## src/rtl/cpu_pipe_ctrl_pkg.sv

```systemverilog
// Shared helpers for the in-order pipeline controller.
package cpu_pipe_ctrl_pkg;

  // Highest stage index whose pending write can still be seen as a RAW hazard.
  // A write-before-read register file hides a writeback-stage match.
  function automatic int unsigned hazard_last_stage(input int unsigned depth,
                                                    input int unsigned wb_bypass);
    return (wb_bypass != 0) ? depth - 2 : depth - 1;
  endfunction

endpackage

```

## src/rtl/pipe_scoreboard.sv

```systemverilog
// Per-stage valid/rd/we shift chain with the decode-stage RAW hazard compare.
module pipe_scoreboard
  import cpu_pipe_ctrl_pkg::*;
#(
  parameter int unsigned RADDR_W   = 3,
  parameter int unsigned DEPTH     = 3,
  parameter int unsigned WB_BYPASS = 0
) (
  input  logic               clk,
  input  logic               reset,
  input  logic               i_stall,
  input  logic               i_flush,
  input  logic [RADDR_W-1:0] i_rs_a,
  input  logic [RADDR_W-1:0] i_rs_b,
  input  logic               i_rs_a_used,
  input  logic               i_rs_b_used,
  input  logic [RADDR_W-1:0] i_rd,
  input  logic               i_rd_we,
  output logic               o_hazard,
  output logic [DEPTH-1:0]   o_valid,
  output logic               o_wb_we,
  output logic [RADDR_W-1:0] o_wb_addr
);

  localparam int unsigned LastChk = hazard_last_stage(DEPTH, WB_BYPASS);

  // Stage 0 destination comes straight from the decode inputs, so only 1.. are stored.
  logic [DEPTH-1:0]   r_valid;
  logic [DEPTH-1:1]   r_we;
  logic [RADDR_W-1:0] r_rd [DEPTH-1:1];

  always_ff @(posedge clk) begin
    if (reset) begin
      r_valid <= '0;
      r_we    <= '0;
      for (int k = 1; k < DEPTH; k++) r_rd[k] <= '0;
    end else begin
      for (int k = 2; k < DEPTH; k++) begin
        r_valid[k] <= r_valid[k-1];
        r_we[k]    <= r_we[k-1];
        r_rd[k]    <= r_rd[k-1];
      end
      // A stall holds stage 0 and injects a bubble behind it.
      r_valid[1] <= r_valid[0] & ~i_stall;
      r_we[1]    <= i_rd_we & ~i_stall;
      r_rd[1]    <= i_rd;
      if (!i_stall) r_valid[0] <= ~i_flush;
    end
  end

  always_comb begin
    o_hazard = 1'b0;
    for (int unsigned k = 1; k < DEPTH; k++) begin
      if (k <= LastChk && r_valid[k] && r_we[k]) begin
        if ((i_rs_a_used && r_rd[k] == i_rs_a) || (i_rs_b_used && r_rd[k] == i_rs_b)) begin
          o_hazard = 1'b1;
        end
      end
    end
    o_hazard = o_hazard & r_valid[0];
  end

  assign o_valid   = r_valid;
  assign o_wb_we   = r_valid[DEPTH-1] & r_we[DEPTH-1];
  assign o_wb_addr = r_rd[DEPTH-1];

endmodule

```

## src/rtl/cpu_pipe_ctrl.sv

```systemverilog
// Fetch PC, interlock and branch-flush control for a short in-order pipeline.
module cpu_pipe_ctrl
  import cpu_pipe_ctrl_pkg::*;
#(
  parameter int unsigned PC_W      = 8,
  parameter int unsigned RADDR_W   = 3,
  parameter int unsigned DEPTH     = 3,
  parameter int unsigned WB_BYPASS = 0
) (
  input  logic               clk,
  input  logic               reset,
  output logic [PC_W-1:0]    pc,
  output logic               fd_en,
  input  logic [RADDR_W-1:0] rs_a,
  input  logic [RADDR_W-1:0] rs_b,
  input  logic               rs_a_used,
  input  logic               rs_b_used,
  input  logic [RADDR_W-1:0] rd,
  input  logic               rd_we,
  input  logic               br_taken,
  input  logic [PC_W-1:0]    br_target,
  output logic               stall,
  output logic               flush,
  output logic [DEPTH-1:0]   stage_valid,
  output logic               wb_we,
  output logic [RADDR_W-1:0] wb_addr
);

  logic [PC_W-1:0] r_pc;
  logic            w_hazard;
  logic            w_stall;
  logic            w_flush;

  // Reset wins over both interlock and redirect in the same cycle.
  assign w_stall = w_hazard & ~reset;
  assign w_flush = stage_valid[0] & br_taken & ~w_stall & ~reset;

  always_ff @(posedge clk) begin
    if (reset) begin
      r_pc <= '0;
    end else if (w_flush) begin
      r_pc <= br_target;
    end else if (!w_stall) begin
      r_pc <= r_pc + 1'b1;
    end
  end

  pipe_scoreboard #(
    .RADDR_W  (RADDR_W),
    .DEPTH    (DEPTH),
    .WB_BYPASS(WB_BYPASS)
  ) u_scoreboard (
    .clk        (clk),
    .reset      (reset),
    .i_stall    (w_stall),
    .i_flush    (w_flush),
    .i_rs_a     (rs_a),
    .i_rs_b     (rs_b),
    .i_rs_a_used(rs_a_used),
    .i_rs_b_used(rs_b_used),
    .i_rd       (rd),
    .i_rd_we    (rd_we),
    .o_hazard   (w_hazard),
    .o_valid    (stage_valid),
    .o_wb_we    (wb_we),
    .o_wb_addr  (wb_addr)
  );

  assign pc    = r_pc;
  assign fd_en = ~w_stall;
  assign stall = w_stall;
  assign flush = w_flush;

endmodule

```

## config.mk

```make
export PLATFORM = asap7
export DESIGN_NAME = cpu_pipe_ctrl
export DESIGN_NICKNAME = d
export VERILOG_FILES = /design/src/rtl/cpu_pipe_ctrl_pkg.sv /design/src/rtl/pipe_scoreboard.sv /design/src/rtl/cpu_pipe_ctrl.sv
export SDC_FILE = /design/constraint.sdc
export NUM_CORES = 1
export LEC_CHECK = 0
export BUFFER_PORTS_ARGS = -buffer_cell BUFx4_ASAP7_75t_R
export CAP_MARGIN = 15
export CORE_UTILIZATION = 55
export CORNER = WC
export CTS_CLUSTER_DIAMETER = 25
export CTS_CLUSTER_SIZE = 10
export DETAILED_ROUTE_END_ITERATION = 6
export HOLD_SLACK_MARGIN = 12.0
export PLACE_DENSITY = 0.92
export RECOVER_POWER = 100
export SYNTH_ARGS = -nofsm -noshare
export SYNTH_HDL_FRONTEND = slang
export SYNTH_SLANG_ARGS = --single-unit
```

## constraint.sdc

```tcl
# times in ps, capacitances in fF
create_clock -name clk -period 765 [get_ports clk]
set_clock_uncertainty 15 [all_clocks]
set_input_delay 38.25 -clock clk [delete_from_list [all_inputs] [get_ports clk]]
set_output_delay 38.25 -clock clk [all_outputs]
set_load 2 [all_outputs]
```

After elaboration in Yosys (flattened, before gate mapping)
Memory sizes are Yosys's and may differ from the RTL's.
Cells that the tools add are included.
{ "word_totals": {"regBits": 13, "latch_bits": 0, "ram_bits": 6, "mem_bits_ro": 0, "memories": 1} }
{ "classes": {"addsub": 1, "mul": 0, "div": 0, "n_lt_le_gt_ge": 0, "eq_ne": 5, "shifts": 0, "mux": 11, "n_bitwise": 13, "reduce_logical": 8} }
{ "mem_list": {"columns": ["memory", "depth", "word_bits", "read_ports", "rd_clocked_by_memory_dff", "write_ports", "line_no", "text"], "rows": [
  ["u_scoreboard.r_rd", 2, 3, 2, 0, 2, "pipe_scoreboard.sv:30", "logic [RADDR_W-1:0] r_rd [DEPTH-1:1];"]
]} }
{ "ops": {"columns": ["cell", "n"], "rows": [
  ["8-bit two-way mux", 2],
  ["3-bit == test", 4],
  ["8-bit by 1-bit adder with 8-bit output, second input constant", 1],
  ["1-bit AND", 8],
  ["1-bit two-way mux", 7],
  ["1-bit logical AND", 6],
  ["3-bit two-way mux", 2],
  ["1-bit inverter", 3],
  ["1-bit logical OR", 2],
  ["2-bit != test, second input constant", 1],
  ["1-bit bitwise OR", 2]
]} }

Depth between registers and ports, before layout
Gate-level depths: netlist of the first run.
{ "depth": {"ltp_word": 13, "ltp_mapped": 8, "ltp_nobuf": 7} }

Hierarchy
A second synthesis of the first run with hierarchy kept.
{ "unflattened": {"hier_cells": 119, "hier_area_um2": 15.236} }
{ "modules_own_cells": {"columns": ["mod", "instances", "cells_each", "area_each_um2"], "rows": [
  ["pipe_scoreboard", 1, 55, 7.640],
  ["cpu_pipe_ctrl", 1, 64, 7.596]
]} }

Least setup slack after synthesis of the first run
No wires, ideal clock.
{ "synth_path": {"path_type": "register -> register", "start": "mem u_scoreboard.r_rd[1][1]", "end": "reg r_pc[6] (netlist: pc[6])", "t_arrival_ps": 390.9, "setup_slack_ps": 331.7, "path_stages_with_launch": 8, "path_buffers": 1, "cell_sequence": "DFFHQNx1 XOR2x2 AND4x1 OA21x2 OR3x2 BUFx3 AND5x1 OR3x2"} }
{ "synth_lines": {"columns": ["item", "line_no", "text"], "rows": [
  ["start: declaration", "pipe_scoreboard.sv:30", null],
  ["end signal: assignment", "cpu_pipe_ctrl.sv:42", "r_pc <= br_target;"],
  ["end signal: assignment", "cpu_pipe_ctrl.sv:44", "r_pc <= r_pc + 1'b1;"],
  ["end: declaration", "cpu_pipe_ctrl.sv:29", "logic [PC_W-1:0] r_pc;"]
]} }

==> flow_metrics.tcl, run 1 <==
set metrics [dict create \
    power.leakage_nw 278 \
    cts-root-buf "BUFx2" \
    power_mw 0.0500 \
    cts_hold_buf 9 \
    gr-total-overflow 0 \
    status "completed" \
    dr_wl_m4_um 32 \
    fill_cells 133 \
    worstSetupStartpoint "u_scoreboard.r_rd[1][2]" \
    ys_top_cells_by_area "DFFHQNx1 35%, XOR2x2 12%, NOR2x1 7.2%, AND4x1 5.8%, INVx1 5.6%" \
    num_vias 1264 \
    drv_cap 0 \
    hp-class "primary input to register" \
    startpoint_type "register" \
    highest_layer "M5" \
    synth_area_leader_cell "DFFHQNx1" \
    drc 0 \
    synthFlopType "DFFHQNx1" \
    drive_gt1_frac 0.468 \
    num_rows 19 \
    cts-resized-gates 0 \
    p_per_area_nw_per_um2 2370 \
    drtPass1Iterations 2 \
    avgSynthCellArea_um2 0.129 \
    drt-total-wl_um 326 \
    hpwl_um 260 \
    ir_drop_v 0.00143 \
    async_flop_share 0 \
    cp_num_cells 6 \
    grt_pass1_wl_um 513 \
    drt-m2-wl_um 103 \
    rsz0062_at_grt "no" \
    ys_ff_latch 19 \
    max_stage_delay_ps 106 \
    required_ps 712 \
    sequentialPowerShare 0.523 \
    drtIter0Drc 46 \
    clock-sinks 19 \
    area_delta_synth_final_pct 33.9 \
    timing.final.ws_setup_ps 163 \
    nNetsFinal 195 \
    syn_nets 145 \
    grt_max_degree 24 \
    vias_per_cell 6.05 \
    place_congestion 0.488 \
    cts_buffer_depth 2 \
    drv_slew 0 \
    slew-limit-headroom 0.374 \
    crit_fanout 15 \
    timing.fmax_mhz 1660 \
    cts_tree "done" \
    coreArea_um2 27.1 \
    insertion_delay_ps 66 \
    io_pins 41 \
    tns_ps 0 \
    ys_seq_area_frac 0.352 \
    path_cells "XOR2x2 -> AND4x1 -> OA21x2 -> OR3x1 -> INVx1 -> BUFx4" \
    rr_startpoint "u_scoreboard.r_rd[1][2]" \
    n_antenna_cell 0 \
    cts_inserted_buffers 3 \
    internal-power_mw 0.0365 \
    syn_area_um2 15.8 \
    period_needed_ps 602 \
    multiInputGateArea_um2 8.41 \
    start_util 0.581 \
    dp_slack_ps 306 \
    yosys_warnings 1 \
    p_clk_frac 0.221 \
    pwr-share-comb 0.256 \
    die_y_um 7.35 \
    regToRegSetupSlack_ps 218 \
    slowest_stage "DFFHQNx1" \
    io_buffers 40 \
    synthCells 122 \
    worst_pin_slew_ps 200 \
    synth_top_area_share 0.352 \
    clkTransAtPathRegs_ps 49 \
    period_share 0.786 \
    cp.arrival_ps 548 \
    post_cts.repair.setup_buffers 0 \
    crit_end "flush" \
    r2r_cells 7 \
    die_area_um2 54.1 \
    grt_pass1_vias 1236 \
    fin_util 0.777 \
    yosysUniqueCellTypes 27 \
    wl_m3_um 164 \
    netSwitchingPower_mw 0.0132 \
    postRouteAntennaNets 0 \
    seqCellArea_um2 5.54 \
    critPathTopFamily "buffers and inverters" \
    cp-end-kind "primary output" \
    crit_buf_inv 2 \
    criticalPathCategory "register to primary output" \
    avgRoutedWirePerCell_um 1.56 \
    dieWidth_um 7.35 \
    grt_usage 0.0764 \
    cts-htree-levels 1 \
    timing.rr.end "pc[6]" \
    final-setup-viol-count 0 \
    p_sw_frac 0.264 \
    hold_violations 0 \
]
## how the worst min path moves through the flow
stage | from | end | slack (ps) | cells after the start
after floorplan | rd_we | u_scoreboard.r_we[1] | 27 | 1
after global placement | rd_we | u_scoreboard.r_we[1] | 67 | 2
after detailed placement | rd_we | u_scoreboard.r_we[1] | 66 | 2
after CTS | rd[1] | u_scoreboard.r_rd[1][1] | 16 | 3
after global routing | rd[2] | u_scoreboard.r_rd[1][2] | 14 | 3
final | rd[2] | u_scoreboard.r_rd[1][2] | 18 | 3
## cell usage in the layout, fill, tap and decap left out
cell type | Yosys | layout
BUFx4 | 0 | 39
INVx1 | 20 | 22
DFFHQNx1 | 19 | 19
BUFx2 | 3 | 15
NOR2x1 | 13 | 13
XOR2x2 | 12 | 12
AND4x1 | 9 | 9
OR3x1 | 8 | 9
AND5x1 | 6 | 6
AO32x1 | 6 | 6
AND2x2 | 4 | 4
OA211x2 | 3 | 3
OR2x2 | 1 | 2
OA21x2 | 2 | 2
OR4x1 | 2 | 2
NAND2x1 | 1 | 1
XNOR2x2 | 1 | 1
AND4x2 | 1 | 1
AO221x1 | 1 | 1
OR3x2 | 2 | 1
AND3x1 | 1 | 1
AO21x1 | 1 | 1
AOI211x1 | 1 | 1
## per-layer routing
layer | track usage | vias to the layer above
M7 | 0 | -
M6 | 0 | 0
M5 | 0.0461 | 0
M4 | 0.0242 | 30
M3 | 0.158 | 87
M2 | 0.146 | 626
M1 | - | 521
## final cells by class
type | instances | share of cell area
multi-input combinational | 76 | 0.399
sequential | 19 | 0.263
timing repair buffer | 50 | 0.227
tap | 38 | 0.0525
inverter | 22 | 0.0456
clock buffer | 4 | 0.0138
## registers in the layout, summed over array words and instances, names as in the netlist
register	cells
u_scoreboard.r_rd	6
pc	8
u_scoreboard.o_valid	3
u_scoreboard.r_we	2
## synth_stat cells, types with 2 or more instances
library cell / n
OA211x2: 3
INVx1: 20
NOR2x1: 13
OR3x1: 8
BUFx2: 3
DFFHQNx1: 19
OA21x2: 2
XOR2x2: 12
AND4x1: 9
OR4x1: 2
AND2x2: 4
OR3x2: 2
AO32x1: 6
AND5x1: 6
## power groups by stage
stage	Sequential, mW	Clock, mW	Combinational, mW
4_1_cts	0.0262	0.0112	0.0129
3_3_place_gp	0.0270	0	0.0120
3_5_place_dp	0.0271	0	0.0122
5_1_grt	0.0263	0.0119	0.0133
2_1_floorplan	0.0269	0	0.00725
6_report	0.0262	0.0111	0.0128
## cell families after synthesis
group / count (synthesis) / share of synthesized area
buf+inv: 27 / 0.108
xor+xnor: 13 / 0.132
flops: 19 / 0.352
compound gates: 14 / 0.105
simple gates: 49 / 0.302
## per-stage QoR
step	hold slack (ps)	cell area [µm²]	std cells
after floorplan	27.2	15.8	122
after global placement	66.6	20.4	195
after detailed placement	66.5	20.4	195
after CTS	16.0	21.3	208
after global routing	14.0	21.1	209
final	17.7	21.1	209
## worst min-delay path, cell delays in order
cell	delay, ps
BUFx2	23
BUFx4	37
AND2x2	29
Note: power is estimated with default switching activity, not from simulation.
==> inputs of run 2 (changes only) <==
--- a/config.mk
+++ b/config.mk
@@ -7,13 +7,13 @@
 export LEC_CHECK = 0
 export BUFFER_PORTS_ARGS = -buffer_cell BUFx4_ASAP7_75t_R
 export CAP_MARGIN = 15
-export CORE_UTILIZATION = 55
+export CORE_UTILIZATION = 46
 export CORNER = WC
 export CTS_CLUSTER_DIAMETER = 25
 export CTS_CLUSTER_SIZE = 10
 export DETAILED_ROUTE_END_ITERATION = 6
 export HOLD_SLACK_MARGIN = 12.0
-export PLACE_DENSITY = 0.92
+export PLACE_DENSITY = 0.83
 export RECOVER_POWER = 100
 export SYNTH_ARGS = -nofsm -noshare
 export SYNTH_HDL_FRONTEND = slang
==> constraint.sdc (replaced) <==
# times in ps, capacitances in fF
create_clock -name clk -period 480 [get_ports clk]
set_clock_uncertainty 15 [all_clocks]
set_input_delay 24 -clock clk [delete_from_list [all_inputs] [get_ports clk]]
set_output_delay 24 -clock clk [all_outputs]
set_load 2 [all_outputs]
==> run 2 against run 1 <==
  * Clock power increased by 54%
  * Critical path depth increased by 1
  * Count of clock-buffer cells in the layout unchanged
  * Sequential power increased by 57%
  * Final cell count increased by 6.2%
  * Global-route usage decreased by 0.61 points
  * Cell area increased by 5.3%
  * Register-to-register slack got worse by 200 ps
  * Hold slack got worse by 0.98 ps
  * Via count increased by 5.1%
  * Total power increased by 60%
  * First-iteration DRC count decreased by 46%
==> flow_metrics.tcl, run 2 (same netlist as run 1, synthesis figures left out) <==
set metrics [dict create \
    cts_tree "done" \
    drc 0 \
    nNetsFinal 204 \
    num_rows 21 \
    clock-sinks 19 \
    tns_ps 0 \
    area_delta_synth_final_pct 40.9 \
    status "completed" \
    drive_gt1_frac 0.511 \
    crit_buf_inv 1 \
    cts_inserted_buffers 3 \
    hp-class "primary input to register" \
    cts_buffer_depth 2 \
    r2r_cells 7 \
    grt_usage 0.0703 \
    criticalPathCategory "register to register" \
    cts-htree-levels 1 \
    die_y_um 7.85 \
    gr-total-overflow 0 \
    avgRoutedWirePerCell_um 1.47 \
    insertion_delay_ps 67 \
    path_cells "XOR2x2 -> AND4x1 -> OA21x2 -> OR3x2 -> BUFx3 -> AND5x1 -> OR3x1" \
    hold_path.startpoint "br_target[0]" \
    p_per_area_nw_per_um2 3620 \
    netSwitchingPower_mw 0.0209 \
    grt_pass1_wl_um 542 \
    crit_fanout 14 \
    regToRegSetupSlack_ps 17 \
    cp-end-kind "register" \
    hold_violations 0 \
    coreArea_um2 32.8 \
    largest_reg_flops 8 \
    period_share 0.965 \
    n_antenna_cell 0 \
    final-setup-viol-count 0 \
    dp_slack_ps 18.8 \
    place_congestion 0.473 \
    pwr-share-comb 0.275 \
    period_needed_ps 463 \
    layout_commonest_cell "BUFx4" \
    io_buffers 40 \
    holdPathStages 4 \
    drv_slew 0 \
    hold_ws_ps 16.7 \
    die_area_um2 61.7 \
    p_clk_frac 0.213 \
    power.leakage_nw 303 \
    sequentialPowerShare 0.512 \
    timing.final.ws_setup_ps 17.0 \
    drv_cap 0 \
    grt_pass1_vias 1294 \
    hpwl_um 258 \
    startpoint_type "register" \
    timing.rr.end "pc[5]" \
    rsz0062_at_grt "no" \
    postRouteAntennaNets 0 \
    vias_per_cell 5.99 \
    critPathTopFamily "simple AND/OR/NAND/NOR gates" \
    ir_drop_v 0.00310 \
    worst_pin_slew_ps 198 \
    min_delay_worst_endpoint "pc[0]" \
    drtPass1Iterations 3 \
    clkTransAtPathRegs_ps 49 \
    io_pins 41 \
    internal-power_mw 0.0591 \
    cts-root-buf "BUFx2" \
    start_util 0.481 \
    num_vias 1329 \
    timing.fmax_mhz 2160 \
    slew-limit-headroom 0.381 \
    slowest_stage "DFFHQNx1" \
    rr_startpoint "u_scoreboard.r_rd[2][0]" \
    final_cell_mix "40 x BUFx4, 22 x BUFx2, 20 x INVx1" \
    grt_max_degree 24 \
    drtIter0Drc 25 \
    dieWidth_um 7.85 \
    required_ps 511 \
    max_stage_delay_ps 102 \
    drt-total-wl_um 326 \
    cp.arrival_ps 494 \
    p_sw_frac 0.260 \
]
## run 2: area by class of cell
type,count,area (µm²)
timing repair buffer,59,5.48
sequential,19,5.54
clock buffer,4,0.292
multi-input combinational,76,8.51
tap,42,1.22
fill,164,10.6
inverter,22,1.15
## run 2: what timing repair did
| action | in CTS | in global routing |
|---|---|---|
| hold buffers | 12 | 1 |
| endpoints found under the setup margin | 1 | 3 |
| pin swaps | 1 | 1 |
| setup buffers | 2 | 2 |
| resized for setup | 0 | 2 |
| hold endpoints to repair | 12 | 1 |
| cloned | 0 | 0 |
## run 2: worst max path at each step
stage | from | slack [ps] | cells past startpoint | endpoint
2_1_floorplan | u_scoreboard.r_rd[1][1] | 47 | 7 | pc[6]
3_3_place_gp | u_scoreboard.r_rd[1][1] | 31 | 7 | pc[6]
3_5_place_dp | u_scoreboard.r_rd[1][1] | 19 | 7 | pc[6]
4_1_cts | u_scoreboard.r_rd[2][0] | 12 | 7 | pc[5]
5_1_grt | u_scoreboard.r_rd[2][0] | 2 | 6 | fd_en
6_report | u_scoreboard.r_rd[2][0] | 17 | 7 | pc[5]
## run 2: metal layers
layer	global-route usage	wire, µm	vias up
M7	0	0	-
M2	0.135	101	654
M1	-	-	539
M3	0.143	163	106
M4	0.0313	37	30
M6	0	0	0
M5	0.0367	24	0
## run 2: worst min-delay path, delay by kind of cell
| kind | cells | cell delay (ps) |
|---|---|---|
| AO/OA/AOI/OAI | 2 | 52 |
| buffers and inverters | 2 | 49 |
## run 2: stage by stage
| stage | total power [mW] | instances | util | area [µm²] |
|---|---|---|---|---|
| finish | 0.0803 | 222 | 0.678 | 22.2 |
| global route | 0.0828 | 222 | 0.678 | 22.2 |
| CTS | 0.0805 | 219 | 0.670 | 22.0 |
| detailed placement | 0.0630 | 201 | 0.630 | 20.6 |
| global placement | 0.0626 | 201 | 0.630 | 20.6 |
| floorplan | 0.0543 | 122 | - | 15.8 |
## run 2: power by group through the flow
stage          Sequential, mW  Clock, mW  Combinational (mW)
6_report               0.0411     0.0171              0.0220
3_5_place_dp           0.0426          0              0.0203
2_1_floorplan          0.0428          0              0.0115
3_3_place_gp           0.0426          0              0.0200
5_1_grt                0.0413     0.0186              0.0229
4_1_cts                0.0411     0.0175              0.0219
